<file path="src/rtl/rv_mc_ctrl.sv">
// Multi-cycle control FSM for the RV32I core: sequences fetch/decode/exec/mem/wb,
// handshakes with instruction and data memory, traps on faults and counts retirements.
module rv_mc_ctrl #(
  parameter int unsigned TIMEOUT = 16,
  parameter int unsigned CNT_W   = 32
) (
  input  logic             clk,
  input  logic             rst,
  input  logic [6:0]       opcode,
  input  logic             br_cond,
  input  logic             imem_ack,
  input  logic             dmem_ack,
  output logic             imem_req,
  output logic             dmem_req,
  output logic             dmem_we,
  output logic             ir_we,
  output logic             pc_we,
  output logic             pc_sel,
  output logic             reg_we,
  output logic             alu_b_imm,
  output logic [1:0]       wb_sel,
  output logic             trap,
  output logic [1:0]       trap_cause,
  output logic [CNT_W-1:0] retired
);

  localparam logic [6:0] OpR      = 7'b0110011;
  localparam logic [6:0] OpI      = 7'b0010011;
  localparam logic [6:0] OpLoad   = 7'b0000011;
  localparam logic [6:0] OpStore  = 7'b0100011;
  localparam logic [6:0] OpBranch = 7'b1100011;
  localparam logic [6:0] OpJal    = 7'b1101111;
  localparam logic [6:0] OpJalr   = 7'b1100111;
  localparam logic [6:0] OpLui    = 7'b0110111;
  localparam logic [6:0] OpAuipc  = 7'b0010111;

  localparam int unsigned    WaitW     = (TIMEOUT > 2) ? $clog2(TIMEOUT) : 1;
  localparam logic [WaitW-1:0] WaitLast = WaitW'(TIMEOUT - 1);
  localparam bit             TimeoutEn = (TIMEOUT != 0);

  typedef enum logic [2:0] {
    StFetch,
    StDecode,
    StExec,
    StMem,
    StWb,
    StTrap
  } state_e;

  state_e           state_q, state_d;
  logic [WaitW-1:0] wait_q;
  logic             trap_q;
  logic [1:0]       cause_q, cause_d;
  logic [CNT_W-1:0] cnt_q;

  logic is_r, is_i, is_load, is_store, is_branch, is_jal, is_jalr, is_lui, is_auipc;
  logic is_legal, timed_out;

  assign is_r      = (opcode == OpR);
  assign is_i      = (opcode == OpI);
  assign is_load   = (opcode == OpLoad);
  assign is_store  = (opcode == OpStore);
  assign is_branch = (opcode == OpBranch);
  assign is_jal    = (opcode == OpJal);
  assign is_jalr   = (opcode == OpJalr);
  assign is_lui    = (opcode == OpLui);
  assign is_auipc  = (opcode == OpAuipc);
  assign is_legal  = is_r | is_i | is_load | is_store | is_branch | is_jal | is_jalr |
                     is_lui | is_auipc;

  // Last permitted wait cycle; an ack in this same cycle still wins.
  assign timed_out = TimeoutEn && (wait_q == WaitLast);

  always_comb begin
    state_d   = state_q;
    cause_d   = cause_q;
    imem_req  = 1'b0;
    dmem_req  = 1'b0;
    dmem_we   = 1'b0;
    ir_we     = 1'b0;
    pc_we     = 1'b0;
    pc_sel    = 1'b0;
    reg_we    = 1'b0;
    alu_b_imm = 1'b0;
    wb_sel    = 2'b00;
    if (!rst) begin
      case (state_q)
        StFetch: begin
          imem_req = 1'b1;
          if (imem_ack) begin
            ir_we   = 1'b1;
            state_d = StDecode;
          end else if (timed_out) begin
            state_d = StTrap;
            cause_d = 2'b10;
          end
        end
        StDecode: begin
          if (!is_legal) begin
            state_d = StTrap;
            cause_d = 2'b01;
          end else begin
            state_d = StExec;
          end
        end
        StExec: begin
          alu_b_imm = is_i | is_load | is_store | is_jalr | is_lui | is_auipc;
          if (is_branch) begin
            pc_we   = 1'b1;
            pc_sel  = br_cond;
            state_d = StFetch;
          end else if (is_load || is_store) begin
            state_d = StMem;
          end else begin
            state_d = StWb;
          end
        end
        StMem: begin
          dmem_req = 1'b1;
          dmem_we  = is_store;
          if (dmem_ack) begin
            if (is_store) begin
              pc_we   = 1'b1;
              state_d = StFetch;
            end else begin
              state_d = StWb;
            end
          end else if (timed_out) begin
            state_d = StTrap;
            cause_d = 2'b11;
          end
        end
        StWb: begin
          reg_we  = 1'b1;
          pc_we   = 1'b1;
          pc_sel  = is_jal | is_jalr;
          wb_sel  = is_load ? 2'b01 : ((is_jal | is_jalr) ? 2'b10 : 2'b00);
          state_d = StFetch;
        end
        default: state_d = StTrap;
      endcase
    end
  end

  always_ff @(posedge clk) begin
    if (rst) begin
      state_q <= StFetch;
      wait_q  <= '0;
      trap_q  <= 1'b0;
      cause_q <= 2'b00;
      cnt_q   <= '0;
    end else begin
      state_q <= state_d;
      cause_q <= cause_d;
      if (state_d == StTrap) trap_q <= 1'b1;
      if (state_d != state_q) begin
        wait_q <= '0;
      end else if (state_q == StFetch || state_q == StMem) begin
        wait_q <= wait_q + WaitW'(1);
      end
      if (pc_we) cnt_q <= cnt_q + CNT_W'(1);
    end
  end

  assign trap       = trap_q & ~rst;
  assign trap_cause = rst ? 2'b00 : cause_q;
  assign retired    = rst ? '0 : cnt_q;

endmodule

</file>
<file path="config.mk">
export PLATFORM = ihp-sg13g2
export DESIGN_NAME = rv_mc_ctrl
export DESIGN_NICKNAME = d
export VERILOG_FILES = /design/src/rtl/rv_mc_ctrl.sv
export SDC_FILE = /design/constraint.sdc
export NUM_CORES = 1
export LEC_CHECK = 0
export BUFFER_PORTS_ARGS = -buffer_cell sg13g2_buf_2
export CAP_MARGIN = 30
export CORE_MARGIN = 24
export CORE_UTILIZATION = 25
export DETAILED_ROUTE_END_ITERATION = 10
export PLACE_DENSITY_LB_ADDON = 0.1
export SLEW_MARGIN = 0
export SYNTH_ARGS = -nofsm -noshare
export SYNTH_HDL_FRONTEND = slang
export SYNTH_SLANG_ARGS = --single-unit
</file>
<file path="constraint.sdc">
create_clock -name clk -period 2.4 [get_ports clk]
set_clock_uncertainty 0.15 [all_clocks]
set_input_delay 0.12 -clock clk [delete_from_list [all_inputs] [get_ports clk]]
set_output_delay 0.12 -clock clk [all_outputs]
set_load 0.01 [all_outputs]
</file>
<file path="ihp-sg13g2_excerpts/config.mk">
# Excerpt of ihp-sg13g2/config.mk
# The design's config.mk overrides what is set with ?=.
export DONT_USE_CELLS += \
sg13g2_lgcp_1 \
sg13g2_sighold \
sg13g2_slgcp_1 \
sg13g2_dfrbp_2
export MIN_ROUTING_LAYER    ?= Metal2
export MAX_ROUTING_LAYER    ?= Metal5
</file>
<file path="ihp-sg13g2_excerpts/tech.lef">
# Excerpt of ihp-sg13g2/lef/sg13g2_tech.lef
LAYER Metal1
  TYPE ROUTING ;
  DIRECTION HORIZONTAL ;
  PITCH 0.42 ;
  WIDTH 0.16 ;
END Metal1
LAYER Metal2
  TYPE ROUTING ;
  DIRECTION VERTICAL ;
  PITCH 0.48 ;
  WIDTH 0.20 ;
END Metal2
LAYER Metal3
  TYPE ROUTING ;
  DIRECTION HORIZONTAL ;
  PITCH 0.42 ;
  WIDTH 0.20 ;
END Metal3
LAYER Metal4
  TYPE ROUTING ;
  DIRECTION VERTICAL ;
  PITCH 0.48 ;
  WIDTH 0.20 ;
END Metal4
LAYER Metal5
  TYPE ROUTING ;
  DIRECTION HORIZONTAL ;
  PITCH 0.42 ;
  WIDTH 0.20 ;
END Metal5
# Excerpt of ihp-sg13g2/lef/sg13g2_stdcell.lef
SITE CoreSite
  CLASS CORE ;
  SIZE 0.48 BY 3.78 ;
END CoreSite
</file>
<file path="ihp-sg13g2_excerpts/setRC.tcl">
# Excerpt of ihp-sg13g2/setRC.tcl
# Resistance in kohm and capacitance in pF, per um of wire. Final timing uses extracted values instead.
set_layer_rc -layer Metal2 -resistance 2.53519E-03 -capacitance 1.69121E-04
set_layer_rc -layer Metal3 -resistance 1.54329E-03 -capacitance 1.82832E-04
set_layer_rc -layer Metal4 -resistance 6.31424E-04 -capacitance 1.66454E-04
set_layer_rc -layer Metal5 -resistance 6.84051E-04 -capacitance 8.57431E-05
set_wire_rc -signal -resistance 2.07259E-03 -capacitance 1.73072E-04
set_wire_rc -clock -resistance 2.48603E-03 -capacitance 1.44812E-04
</file>
<file path="ihp-sg13g2_excerpts/cells.lib">
/* Parts of the Liberty data used for synthesis and timing (excerpt, values as in the source).
   Cells: for some kinds of gate, the type with the most total area after synthesis. Some cells of
   the worst setup path after synthesis are included. Delay tables are given for some arcs of that
   path, cut to the rows and columns near its slews and loads. The other tables are samples, cut to
   their first index points. Everything else is left out. */
/* ihp-sg13g2/lib/sg13g2_stdcell_typ_1p20V_25C.lib */
library (sg13g2_stdcell_typ_1p20V_25C) {
  delay_model : table_lookup;
  capacitive_load_unit (1,pf);
  leakage_power_unit : "1pW";
  time_unit : "1ns";
  voltage_unit : "1V";
  input_threshold_pct_fall : 50;
  input_threshold_pct_rise : 50;
  nom_temperature : 25;
  nom_voltage : 1.2;
  output_threshold_pct_fall : 50;
  output_threshold_pct_rise : 50;
  slew_lower_threshold_pct_fall : 20;
  slew_lower_threshold_pct_rise : 20;
  slew_upper_threshold_pct_fall : 80;
  slew_upper_threshold_pct_rise : 80;
  operating_conditions (sg13g2_stdcell_typ_1p20V_25C) {
    process : 1;
    temperature : 25;
    voltage : 1.2;
  }
  power_lut_template (POWER_7x7ds1) {
    variable_1 : input_transition_time;
    variable_2 : total_output_net_capacitance;
  }
  lu_table_template (TIMING_DELAY_7x7ds1) {
    variable_1 : input_net_transition;
    variable_2 : total_output_net_capacitance;
  }
  power_lut_template (passive_POWER_7x1ds1) {
    variable_1 : input_transition_time;
  }
  cell (sg13g2_a21oi_1) {
    area : 9.072;
    cell_leakage_power : 114.477;
    pin (Y) {
      direction : "output";
      function : "!((A1*A2)+B1)";
      timing () {
        related_pin : "A2";
        timing_sense : negative_unate;
        timing_type : combinational;
        cell_rise (TIMING_DELAY_7x7ds1) {
          index_1 ("0.0186, 0.0966, 0.174");
          index_2 ("0.001, 0.0234");
          values ( \
            "0.0549455, 0.186451", \
            "0.0831245, 0.219637", \
            "0.100136, 0.247476" \
          );
        }
      }
    }
    pin (A1) {
      direction : "input";
      capacitance : 0.00301392;
      rise_capacitance : 0.00298592;
      fall_capacitance : 0.00304192;
    }
    pin (A2) {
      direction : "input";
      capacitance : 0.00304949;
      rise_capacitance : 0.00309582;
      fall_capacitance : 0.00300316;
    }
    pin (B1) {
      direction : "input";
      capacitance : 0.00287829;
      rise_capacitance : 0.0029488;
      fall_capacitance : 0.00280779;
    }
  }
  cell (sg13g2_a21oi_2) {
    area : 14.5152;
    pin (Y) {
      direction : "output";
      function : "!((A1*A2)+B1)";
      timing () {
        related_pin : "A2";
        timing_sense : negative_unate;
        timing_type : combinational;
        cell_rise (TIMING_DELAY_7x7ds1) {
          index_1 ("0.0186, 0.0966");
          index_2 ("0.001, 0.0468");
          values ( \
            "0.0509954, 0.185723", \
            "0.0785486, 0.218856" \
          );
        }
      }
    }
    pin (A1) {
      direction : "input";
      capacitance : 0.00581304;
      rise_capacitance : 0.00575811;
      fall_capacitance : 0.00586796;
    }
    pin (A2) {
      direction : "input";
      capacitance : 0.00608028;
      rise_capacitance : 0.00617136;
      fall_capacitance : 0.0059892;
    }
    pin (B1) {
      direction : "input";
      capacitance : 0.00564011;
      rise_capacitance : 0.00578165;
      fall_capacitance : 0.00549856;
    }
  }
  cell (sg13g2_buf_4) {
    area : 14.5152;
    pin (X) {
      direction : "output";
      function : "A";
      timing () {
        related_pin : "A";
        timing_sense : positive_unate;
        timing_type : combinational;
        cell_fall (TIMING_DELAY_7x7ds1) {
          index_1 ("0.0186, 0.0966, 0.174");
          index_2 ("0.001, 0.0936, 0.156");
          values ( \
            "0.0624446, 0.126646, 0.162059", \
            "0.0998451, 0.165055, 0.200625", \
            "0.124525, 0.191821, 0.227359" \
          );
        }
      }
    }
    pin (A) {
      direction : "input";
      capacitance : 0.00370215;
      rise_capacitance : 0.0038592;
      fall_capacitance : 0.00354511;
    }
  }
  cell (sg13g2_dfrbpq_1) {
    area : 48.9888;
    cell_leakage_power : 510.516;
    pin (Q) {
      direction : "output";
      function : "IQ";
      timing () {
        related_pin : "CLK";
        timing_sense : non_unate;
        timing_type : rising_edge;
        cell_rise (TIMING_DELAY_7x7ds1) {
          index_1 ("0.0186, 0.0966");
          index_2 ("0.001, 0.0234");
          values ( \
            "0.156312, 0.221556", \
            "0.193883, 0.259702" \
          );
        }
      }
    }
    pin (CLK) {
      direction : "input";
      capacitance : 0.00276968;
      rise_capacitance : 0.00296935;
      fall_capacitance : 0.00253673;
      internal_power () {
        rise_power (passive_POWER_7x1ds1) {
          index_1 ("0.0186, 0.0966, 0.174");
          values ( \
            "0.0110468, 0.0106605, 0.0106869" \
          );
        }
      }
    }
    pin (D) {
      direction : "input";
      capacitance : 0.00141962;
      rise_capacitance : 0.00140953;
      fall_capacitance : 0.00142972;
    }
    pin (RESET_B) {
      direction : "input";
      capacitance : 0.00508666;
      rise_capacitance : 0.00509659;
      fall_capacitance : 0.00507838;
    }
    ff (IQ,IQN) {
      clear : "RESET_B'";
      clocked_on : "CLK";
      next_state : "D";
    }
  }
  cell (sg13g2_nand3b_1) {
    area : 12.7008;
    pin (Y) {
      direction : "output";
      function : "!(!A_N*B*C)";
      timing () {
        related_pin : "B";
        timing_sense : negative_unate;
        timing_type : combinational;
        cell_fall (TIMING_DELAY_7x7ds1) {
          index_1 ("0.0966, 0.174");
          index_2 ("0.001, 0.0234");
          values ( \
            "0.0810279, 0.225939", \
            "0.0980159, 0.25704" \
          );
        }
      }
    }
    pin (A_N) {
      direction : "input";
      capacitance : 0.00222256;
      rise_capacitance : 0.00225252;
      fall_capacitance : 0.00219259;
    }
    pin (B) {
      direction : "input";
      capacitance : 0.00297309;
      rise_capacitance : 0.00307879;
      fall_capacitance : 0.00286738;
    }
    pin (C) {
      direction : "input";
      capacitance : 0.00298984;
      rise_capacitance : 0.00311115;
      fall_capacitance : 0.00286853;
    }
  }
  cell (sg13g2_nor2_2) {
    area : 10.8864;
    pin (Y) {
      direction : "output";
      function : "!(A+B)";
      timing () {
        related_pin : "B";
        timing_sense : negative_unate;
        timing_type : combinational;
        cell_fall (TIMING_DELAY_7x7ds1) {
          index_1 ("0.0186, 0.0966");
          index_2 ("0.001, 0.0234");
          values ( \
            "0.0197571, 0.0476104", \
            "0.0386333, 0.0870498" \
          );
        }
      }
    }
    pin (A) {
      direction : "input";
      capacitance : 0.00580332;
      rise_capacitance : 0.0057576;
      fall_capacitance : 0.00584904;
    }
    pin (B) {
      direction : "input";
      capacitance : 0.00560432;
      rise_capacitance : 0.00575112;
      fall_capacitance : 0.00545751;
    }
  }
  cell (sg13g2_nor2b_1) {
    area : 9.072;
    cell_leakage_power : 130.258;
    pin (Y) {
      direction : "output";
      function : "!(A+!B_N)";
      internal_power () {
        related_pin : "B_N";
        rise_power (POWER_7x7ds1) {
          index_1 ("0.0186, 0.0966, 0.174");
          index_2 ("0.001, 0.0234");
          values ( \
            "0.00436584, 0.0045332", \
            "0.00426615, 0.00448037", \
            "0.00423278, 0.00442954" \
          );
        }
      }
    }
    pin (A) {
      direction : "input";
      capacitance : 0.00292348;
      rise_capacitance : 0.00299738;
      fall_capacitance : 0.00284958;
    }
    pin (B_N) {
      direction : "input";
      capacitance : 0.00226593;
      rise_capacitance : 0.00229613;
      fall_capacitance : 0.00223574;
    }
  }
  cell (sg13g2_o21ai_1) {
    area : 9.072;
    cell_leakage_power : 126.64;
    pin (Y) {
      direction : "output";
      function : "!((A1+A2)*B1)";
    }
    pin (A1) {
      direction : "input";
      capacitance : 0.00337155;
      rise_capacitance : 0.00346418;
      fall_capacitance : 0.00327892;
    }
    pin (A2) {
      direction : "input";
      capacitance : 0.0033406;
      rise_capacitance : 0.00352754;
      fall_capacitance : 0.00315366;
    }
    pin (B1) {
      direction : "input";
      capacitance : 0.00320963;
      rise_capacitance : 0.00329962;
      fall_capacitance : 0.00311964;
    }
  }
  cell (sg13g2_or3_1) {
    area : 12.7008;
    cell_leakage_power : 121.923;
    pin (X) {
      direction : "output";
      function : "(A+B+C)";
      timing () {
        related_pin : "B";
        timing_sense : positive_unate;
        timing_type : combinational;
        cell_fall (TIMING_DELAY_7x7ds1) {
          index_1 ("0.0186, 0.0966");
          index_2 ("0.001, 0.0234, 0.039");
          values ( \
            "0.128107, 0.203094, 0.240933", \
            "0.156272, 0.231527, 0.269774" \
          );
        }
      }
    }
    pin (A) {
      direction : "input";
      capacitance : 0.00259423;
      rise_capacitance : 0.00260481;
      fall_capacitance : 0.00258366;
    }
    pin (B) {
      direction : "input";
      capacitance : 0.00252763;
      rise_capacitance : 0.00256438;
      fall_capacitance : 0.00249088;
    }
    pin (C) {
      direction : "input";
      capacitance : 0.00240308;
      rise_capacitance : 0.00249939;
      fall_capacitance : 0.00230678;
    }
  }
}
</file>
Word level (Yosys, flattened, before mapping):

Index checks and enable logic that the tools add are counted.

* bits in registers: 42
* input bits: 12
* output and inout bits: 45
* logic and storage cells: 92

* $add $sub $neg: 2
* equal/unequal tests: 21
* mux-type cells: 42
* bitwise operators: 16
* reduce and logical (&&, ||, !) cells: 6

Operators by type and width (count)
* $add 32x1->32 const B: 1
* $mux 32: 1
* $mux 3: 8
* $eq 7x6->1 const B: 3
* $eq 7x7->1 const B: 3
* $mux 2: 10
* $mux 1: 19
* $pmux 3 s5: 1
* $eq 7x5->1 const B: 2
* $or 1x1->1: 14
* $ne 2x2->1 const B: 5
* $eq 7x2->1 const B: 1
* $eq 3x2->1 const B: 2
* $eq 3x3->1 const B: 2
* $pmux 2 s3: 1
* $reduce_and 6->1: 1
* $add 4x1->4 const B: 1
* $eq 4x4->1 const B: 1
* $eq 3x1->1 const B: 1
* $logic_not 3->1: 1
* $ne 3x3->1: 1
* $pmux 1 s3: 1
* $reduce_bool 3->1: 1
* $logic_or 1x1->1: 2
* other kinds (4): 4

Longest topological paths before layout:

* depth after elaboration: 14
* depth in mapped cells: 9
* gate-level depth less buffers: 7

Worst setup path before layout:

No wires, ideal clock.

* path kind: flip-flop to flip-flop
* start: reg state_q[0]
* end: reg cnt_q[20]
* setup time: 0.126 ns
* arrival time: 1.192 ns
* required time: 2.124 ns
* slack: 0.932 ns
* stages on the path, launching flop included: 9
* path buffers: 2
* clock period less this slack: 1.468 ns
* path through: dfrbpq_1 nand3b_1 or4_1 a21oi_2 buf_8 nor2_2 buf_4 or3_1 a21oi_1

* cells in the longest elaborated chain, start to end: 3

RTL lines
* start: declaration: line 50 `state_e state_q, state_d;`
* start signal: assignment: line 147 `state_q <= StFetch;`
* start signal: assignment: line 153 `state_q <= state_d;`
* $eq 3x3->1 / $eq 3x2->1 (equally long branches): line 87 `case (state_q)`
* $pmux 1 s3 (*): line 87
* $mux 1 (*): line 86 `if (!rst) begin`
* end signal: assignment: line 161 `if (pc_we) cnt_q <= cnt_q + CNT_W'(1);`
* end: declaration: line 54 `logic [CNT_W-1:0] cnt_q;`

Every way passes the cells marked *; elsewhere a longest branch is shown, timed or not.
A chain may end at the register's enable or synchronous reset.

Worst setup path in the final report:

Same ends and word-level chain as after synthesis.

Cells and area after synthesis, for the excerpt's cell types:

Cells by type
* dfrbpq_1: count 42, total area 2057.5 um^2
* nor2b_1: count 35, total area 317.5 um^2
* o21ai_1: count 33, total area 299.4 um^2
* or3_1: count 19, total area 241.3 um^2
* a21oi_1: count 24, total area 217.7 um^2
* buf_4: count 3, total area 43.5 um^2
* nand3b_1: count 2, total area 25.4 um^2
* a21oi_2: count 1, total area 14.5 um^2
* nor2_2: count 1, total area 10.9 um^2
* types not in the excerpt (25): count 178, total area 1754.5 um^2
* total: count 338, total area 4982.3 um^2

Worst setup path after synthesis, arc by arc:

No wires, ideal clock.

* path kind: flip-flop to flip-flop
* clock arrival at the launching flip-flop: 0.0000 ns

Arcs
* dfrbpq_1: pins CLK->Q, transitions rise->rise, slew at the input 0.0000 ns, fanout 8, load capacitance 0.0225 pF, arc delay 0.2100 ns, output arrival 0.2100 ns
* nand3b_1: pins B->Y, transitions rise->fall, slew at the input 0.0998 ns, fanout 6, load capacitance 0.0167 pF, arc delay 0.1838 ns, output arrival 0.3938 ns
* or4_1: pins C->X, transitions fall->fall, slew at the input 0.1653 ns, fanout 1, load capacitance 0.0060 pF, arc delay 0.2304 ns, output arrival 0.6242 ns
* a21oi_2: pins A2->Y, transitions fall->rise, slew at the input 0.0529 ns, fanout 2, load capacitance 0.0122 pF, arc delay 0.0968 ns, output arrival 0.7210 ns
* buf_8: pins A->X, transitions rise->rise, slew at the input 0.0818 ns, fanout 10, load capacitance 0.0375 pF, arc delay 0.1010 ns, output arrival 0.8220 ns
* nor2_2: pins B->Y, transitions rise->fall, slew at the input 0.0346 ns, fanout 4, load capacitance 0.0197 pF, arc delay 0.0505 ns, output arrival 0.8724 ns
* buf_4: pins A->X, transitions fall->fall, slew at the input 0.0911 ns, fanout 10, load capacitance 0.0257 pF, arc delay 0.1146 ns, output arrival 0.9870 ns
* or3_1: pins B->X, transitions fall->fall, slew at the input 0.0365 ns, fanout 1, load capacitance 0.0030 pF, arc delay 0.1413 ns, output arrival 1.1283 ns
* a21oi_1: pins A2->Y, transitions fall->rise, slew at the input 0.0352 ns, fanout 1, load capacitance 0.0014 pF, arc delay 0.0634 ns, output arrival 1.1916 ns

* arrival time: 1.1916 ns
* required time: 2.1238 ns
* slack: 0.9322 ns

==> run summary <==
Synth Area per Inst - 14.7 um2
Share of the synthesized area in the top cell type - 0.413
Arrival @ worst endpoint - 1.80 ns
Num CTS Buffers - 9
#FFs+latches synth - 42
CTS tree - built
DR vias/cell - 5.73
CTS Buffer Depth - 2
Antenna Violating Nets Remaining - 0
Post-synth top flop - dfrbpq_1
Synth Instances - 338
Die Height - 189 um
Global placement routability congestion - 0.517
Most numerous cell in the Yosys netlist - dfrbpq_1
Startpoint types - flip-flop
Worst skew pair latency - 0.17 ns
Die X - 189 um
Ys Warns - 1
# DRC - 0
Synth top area cells - dfrbpq_1 (41%), nor2b_1 (6.4%), o21ai_1 (6.0%)
Hold EP - cause_q[0]$_SDFFE_PP0P_
Worst Setup Path Type - reg2reg
Boundary Pins - 57
N_taps - 0
Clock net sink count - 42
Crit path time final - 1.91 ns
Hold Startpoint - dmem_ack
Initial Utilization - 0.259
Post-DP HPWL - 8880 um
Vias in the first global route - 2716
Max_slew headroom - 0.858
TNS Setup - 0 ns
Worst r2r src - state_q[0]$_SDFF_PP0_
Final setup viols - 0
Most frequent cells after synthesis - dfrbpq_1 (42), nor2b_1 (35), o21ai_1 (33)
Starting DRT DRC Count - 138
Routed via count - 2606
Max-fanout violation count - 0
First-pass GRT wire length - 17600 um
R2R setup slack - 0.49 ns
Diode count - 0
Post-DP Area - 5770 um2
Worst vdd ir - 3.71 mV
Count of cell types in the netlist - 34
Root buf cell - buf_8
Routed wire length - 11200 um
Hold_ws - 0.123 ns
Core area - 19200 um2
Final Cell Area - 6030 um2
Hold Crit Class - in2reg
Crit share post-route - 0.794
Worst slew pin tran - 0.357 ns
Max_cap viols - 0
R2R depth - 8
Register area share after synthesis - 0.413
Post-Syn Area - 4980 um2
Fmax achieved - 524 MHz
Max Slew Vio Count - 0
CP Capture Type - flip-flop
Core Rows - 36
Hold path cells - 4
Capture point of the worst reg-to-reg path - cnt_q[20]$_SDFFE_PP0P_
CTS resizes - 0
Share of cells above drive strength 1 - 0.154
Pleak - 841 nW
Worst Path Required - 2.29 ns
Wirelength per Cell - 24.5 um
Global route overflow - 0
Initial antenna violation count - 0
Gr usage total - 0.0433
RSZ-0062 raised after global routing - false
Final number of hold-violating endpoints - 0
Status - complete, no violations
Final net count - 463
Total power - 1.54 mW
IO buf count - 56
CP max FO - 8
First-pass iteration count of the detailed router - 4
Clock-pin transition on the worst setup and hold timing paths - 0.03 ns
Pwr/cell area - 255 nW/um2
Area grow syn2layout - 21.1%
Synth area leader - dfrbpq_1
Max H-tree Level - 3
FILL cells - 1314
Die Area - 35800 um2
Largest net degree at the start of global routing - 9
-- placed cells by master, fill, tap and decap left out --
cell type	Yosys	final
nor3_2	1	1
nand4_1	12	12
or3_1	19	19
a21oi_2	1	1
and3_1	4	4
dfrbpq_1	42	42
nor2_2	1	1
nor2_1	21	21
nor2b_1	35	35
or4_1	6	6
buf_1	11	22
dlygate4sd3_1	0	1
nand3_1	10	10
or2_1	10	10
inv_1	13	19
buf_8	1	9
and3_2	1	1
nand3b_1	2	2
nor3_1	13	13
inv_4	1	1
mux2_1	6	6
xnor2_1	8	8
nand2_1	16	16
o21ai_1	33	33
nand2b_1	6	6
xor2_1	4	4
a21oi_1	24	24
nor4_1	5	5
and2_1	15	15
tiehi	1	42
buf_2	3	56
and4_1	5	5
a221oi_1	3	3
a21o_1	2	2
-- how the worst max path moves through the flow --
stage / startpoint / to / depth (start not counted) / slack, ns
2_1_floorplan: state_q[0]$_SDFF_PP0_ / cnt_q[20]$_SDFFE_PP0P_ / 8 / 0.93
3_3_place_gp: state_q[0]$_SDFF_PP0_ / cnt_q[27]$_SDFFE_PP0P_ / 8 / 0.57
3_5_place_dp: state_q[0]$_SDFF_PP0_ / cnt_q[26]$_SDFFE_PP0P_ / 8 / 0.52
4_1_cts: state_q[0]$_SDFF_PP0_ / cnt_q[26]$_SDFFE_PP0P_ / 8 / 0.50
5_1_grt: rst / retired[23] / 9 / 0.35
6_report: state_q[0]$_SDFF_PP0_ / cnt_q[20]$_SDFFE_PP0P_ / 8 / 0.49
-- metrics by stage --
stage               worst slack (ns)  utilization  instances
floorplan                      0.932            -        379
global placement               0.565        0.301        439
detailed placement             0.517        0.301        439
CTS                            0.500        0.314        455
global route                   0.350        0.314        455
finish                         0.493        0.314        455
-- sequential cells by signal, summed over array words and instances, names as in the netlist --
register  count
wait_q        4
cause_q       2
cnt_q        32
state_q       3
trap_q        1
-- repair_timing --
action                    in CTS  in global routing
hold buffers                   1                  0
hold endpoints to repair       1                  0
setup buffers                  0                  0
-- routing by layer --
| layer | vias to the layer above | global-route usage | routed length [um] |
|---|---|---|---|
| Metal1 | 1402 | - | - |
| Metal2 | 1187 | 0.101 | 5740 |
| Metal3 | 17 | 0.0745 | 5360 |
| Metal4 | 0 | 0 | 53 |
| Metal5 | - | 0 | 0 |
-- cell type report --
cell class / count / area, um2 / area share
sequential: 42 / 2060 / 0.341
clock inverter: 6 / 32.7 / 0.00541
inverter: 14 / 81.6 / 0.0135
multi-input combinational: 263 / 2660 / 0.441
timing repair buffer: 79 / 684 / 0.113
clock buffer: 9 / 212 / 0.0352
tie: 42 / 305 / 0.0505
-- worst max-delay path: stages (launching register included) --
cell,delay [ns]
dfrbpq_1,0.26
nand3b_1,0.27
or4_1,0.26
a21oi_2,0.12
nor2_2,0.12
buf_1,0.18
buf_1,0.17
or3_1,0.17
a21oi_1,0.07
-- power by group --
group	total (mW)	switching (mW)	internal, mW
Combinational	0.0926	0.0594	0.0331
Sequential	0.966	0.00711	0.959
Clock	0.480	0.196	0.283
Total	1.54	0.263	1.28
-- kinds of logic (layout without fill, tap and decap cells) --
kind of cell / count (synthesis) / count (layout) / share of synthesized area
compound gates: 63 / 63 / 0.121
xor+xnor: 12 / 12 / 0.0350
buf+inv: 32 / 108 / 0.0513
flops: 42 / 42 / 0.413
mux: 6 / 6 / 0.0218
other cells: 1 / 42 / 0.00146
simple gates: 182 / 182 / 0.357
No activity file was read; power rests on OpenSTA's default activity.
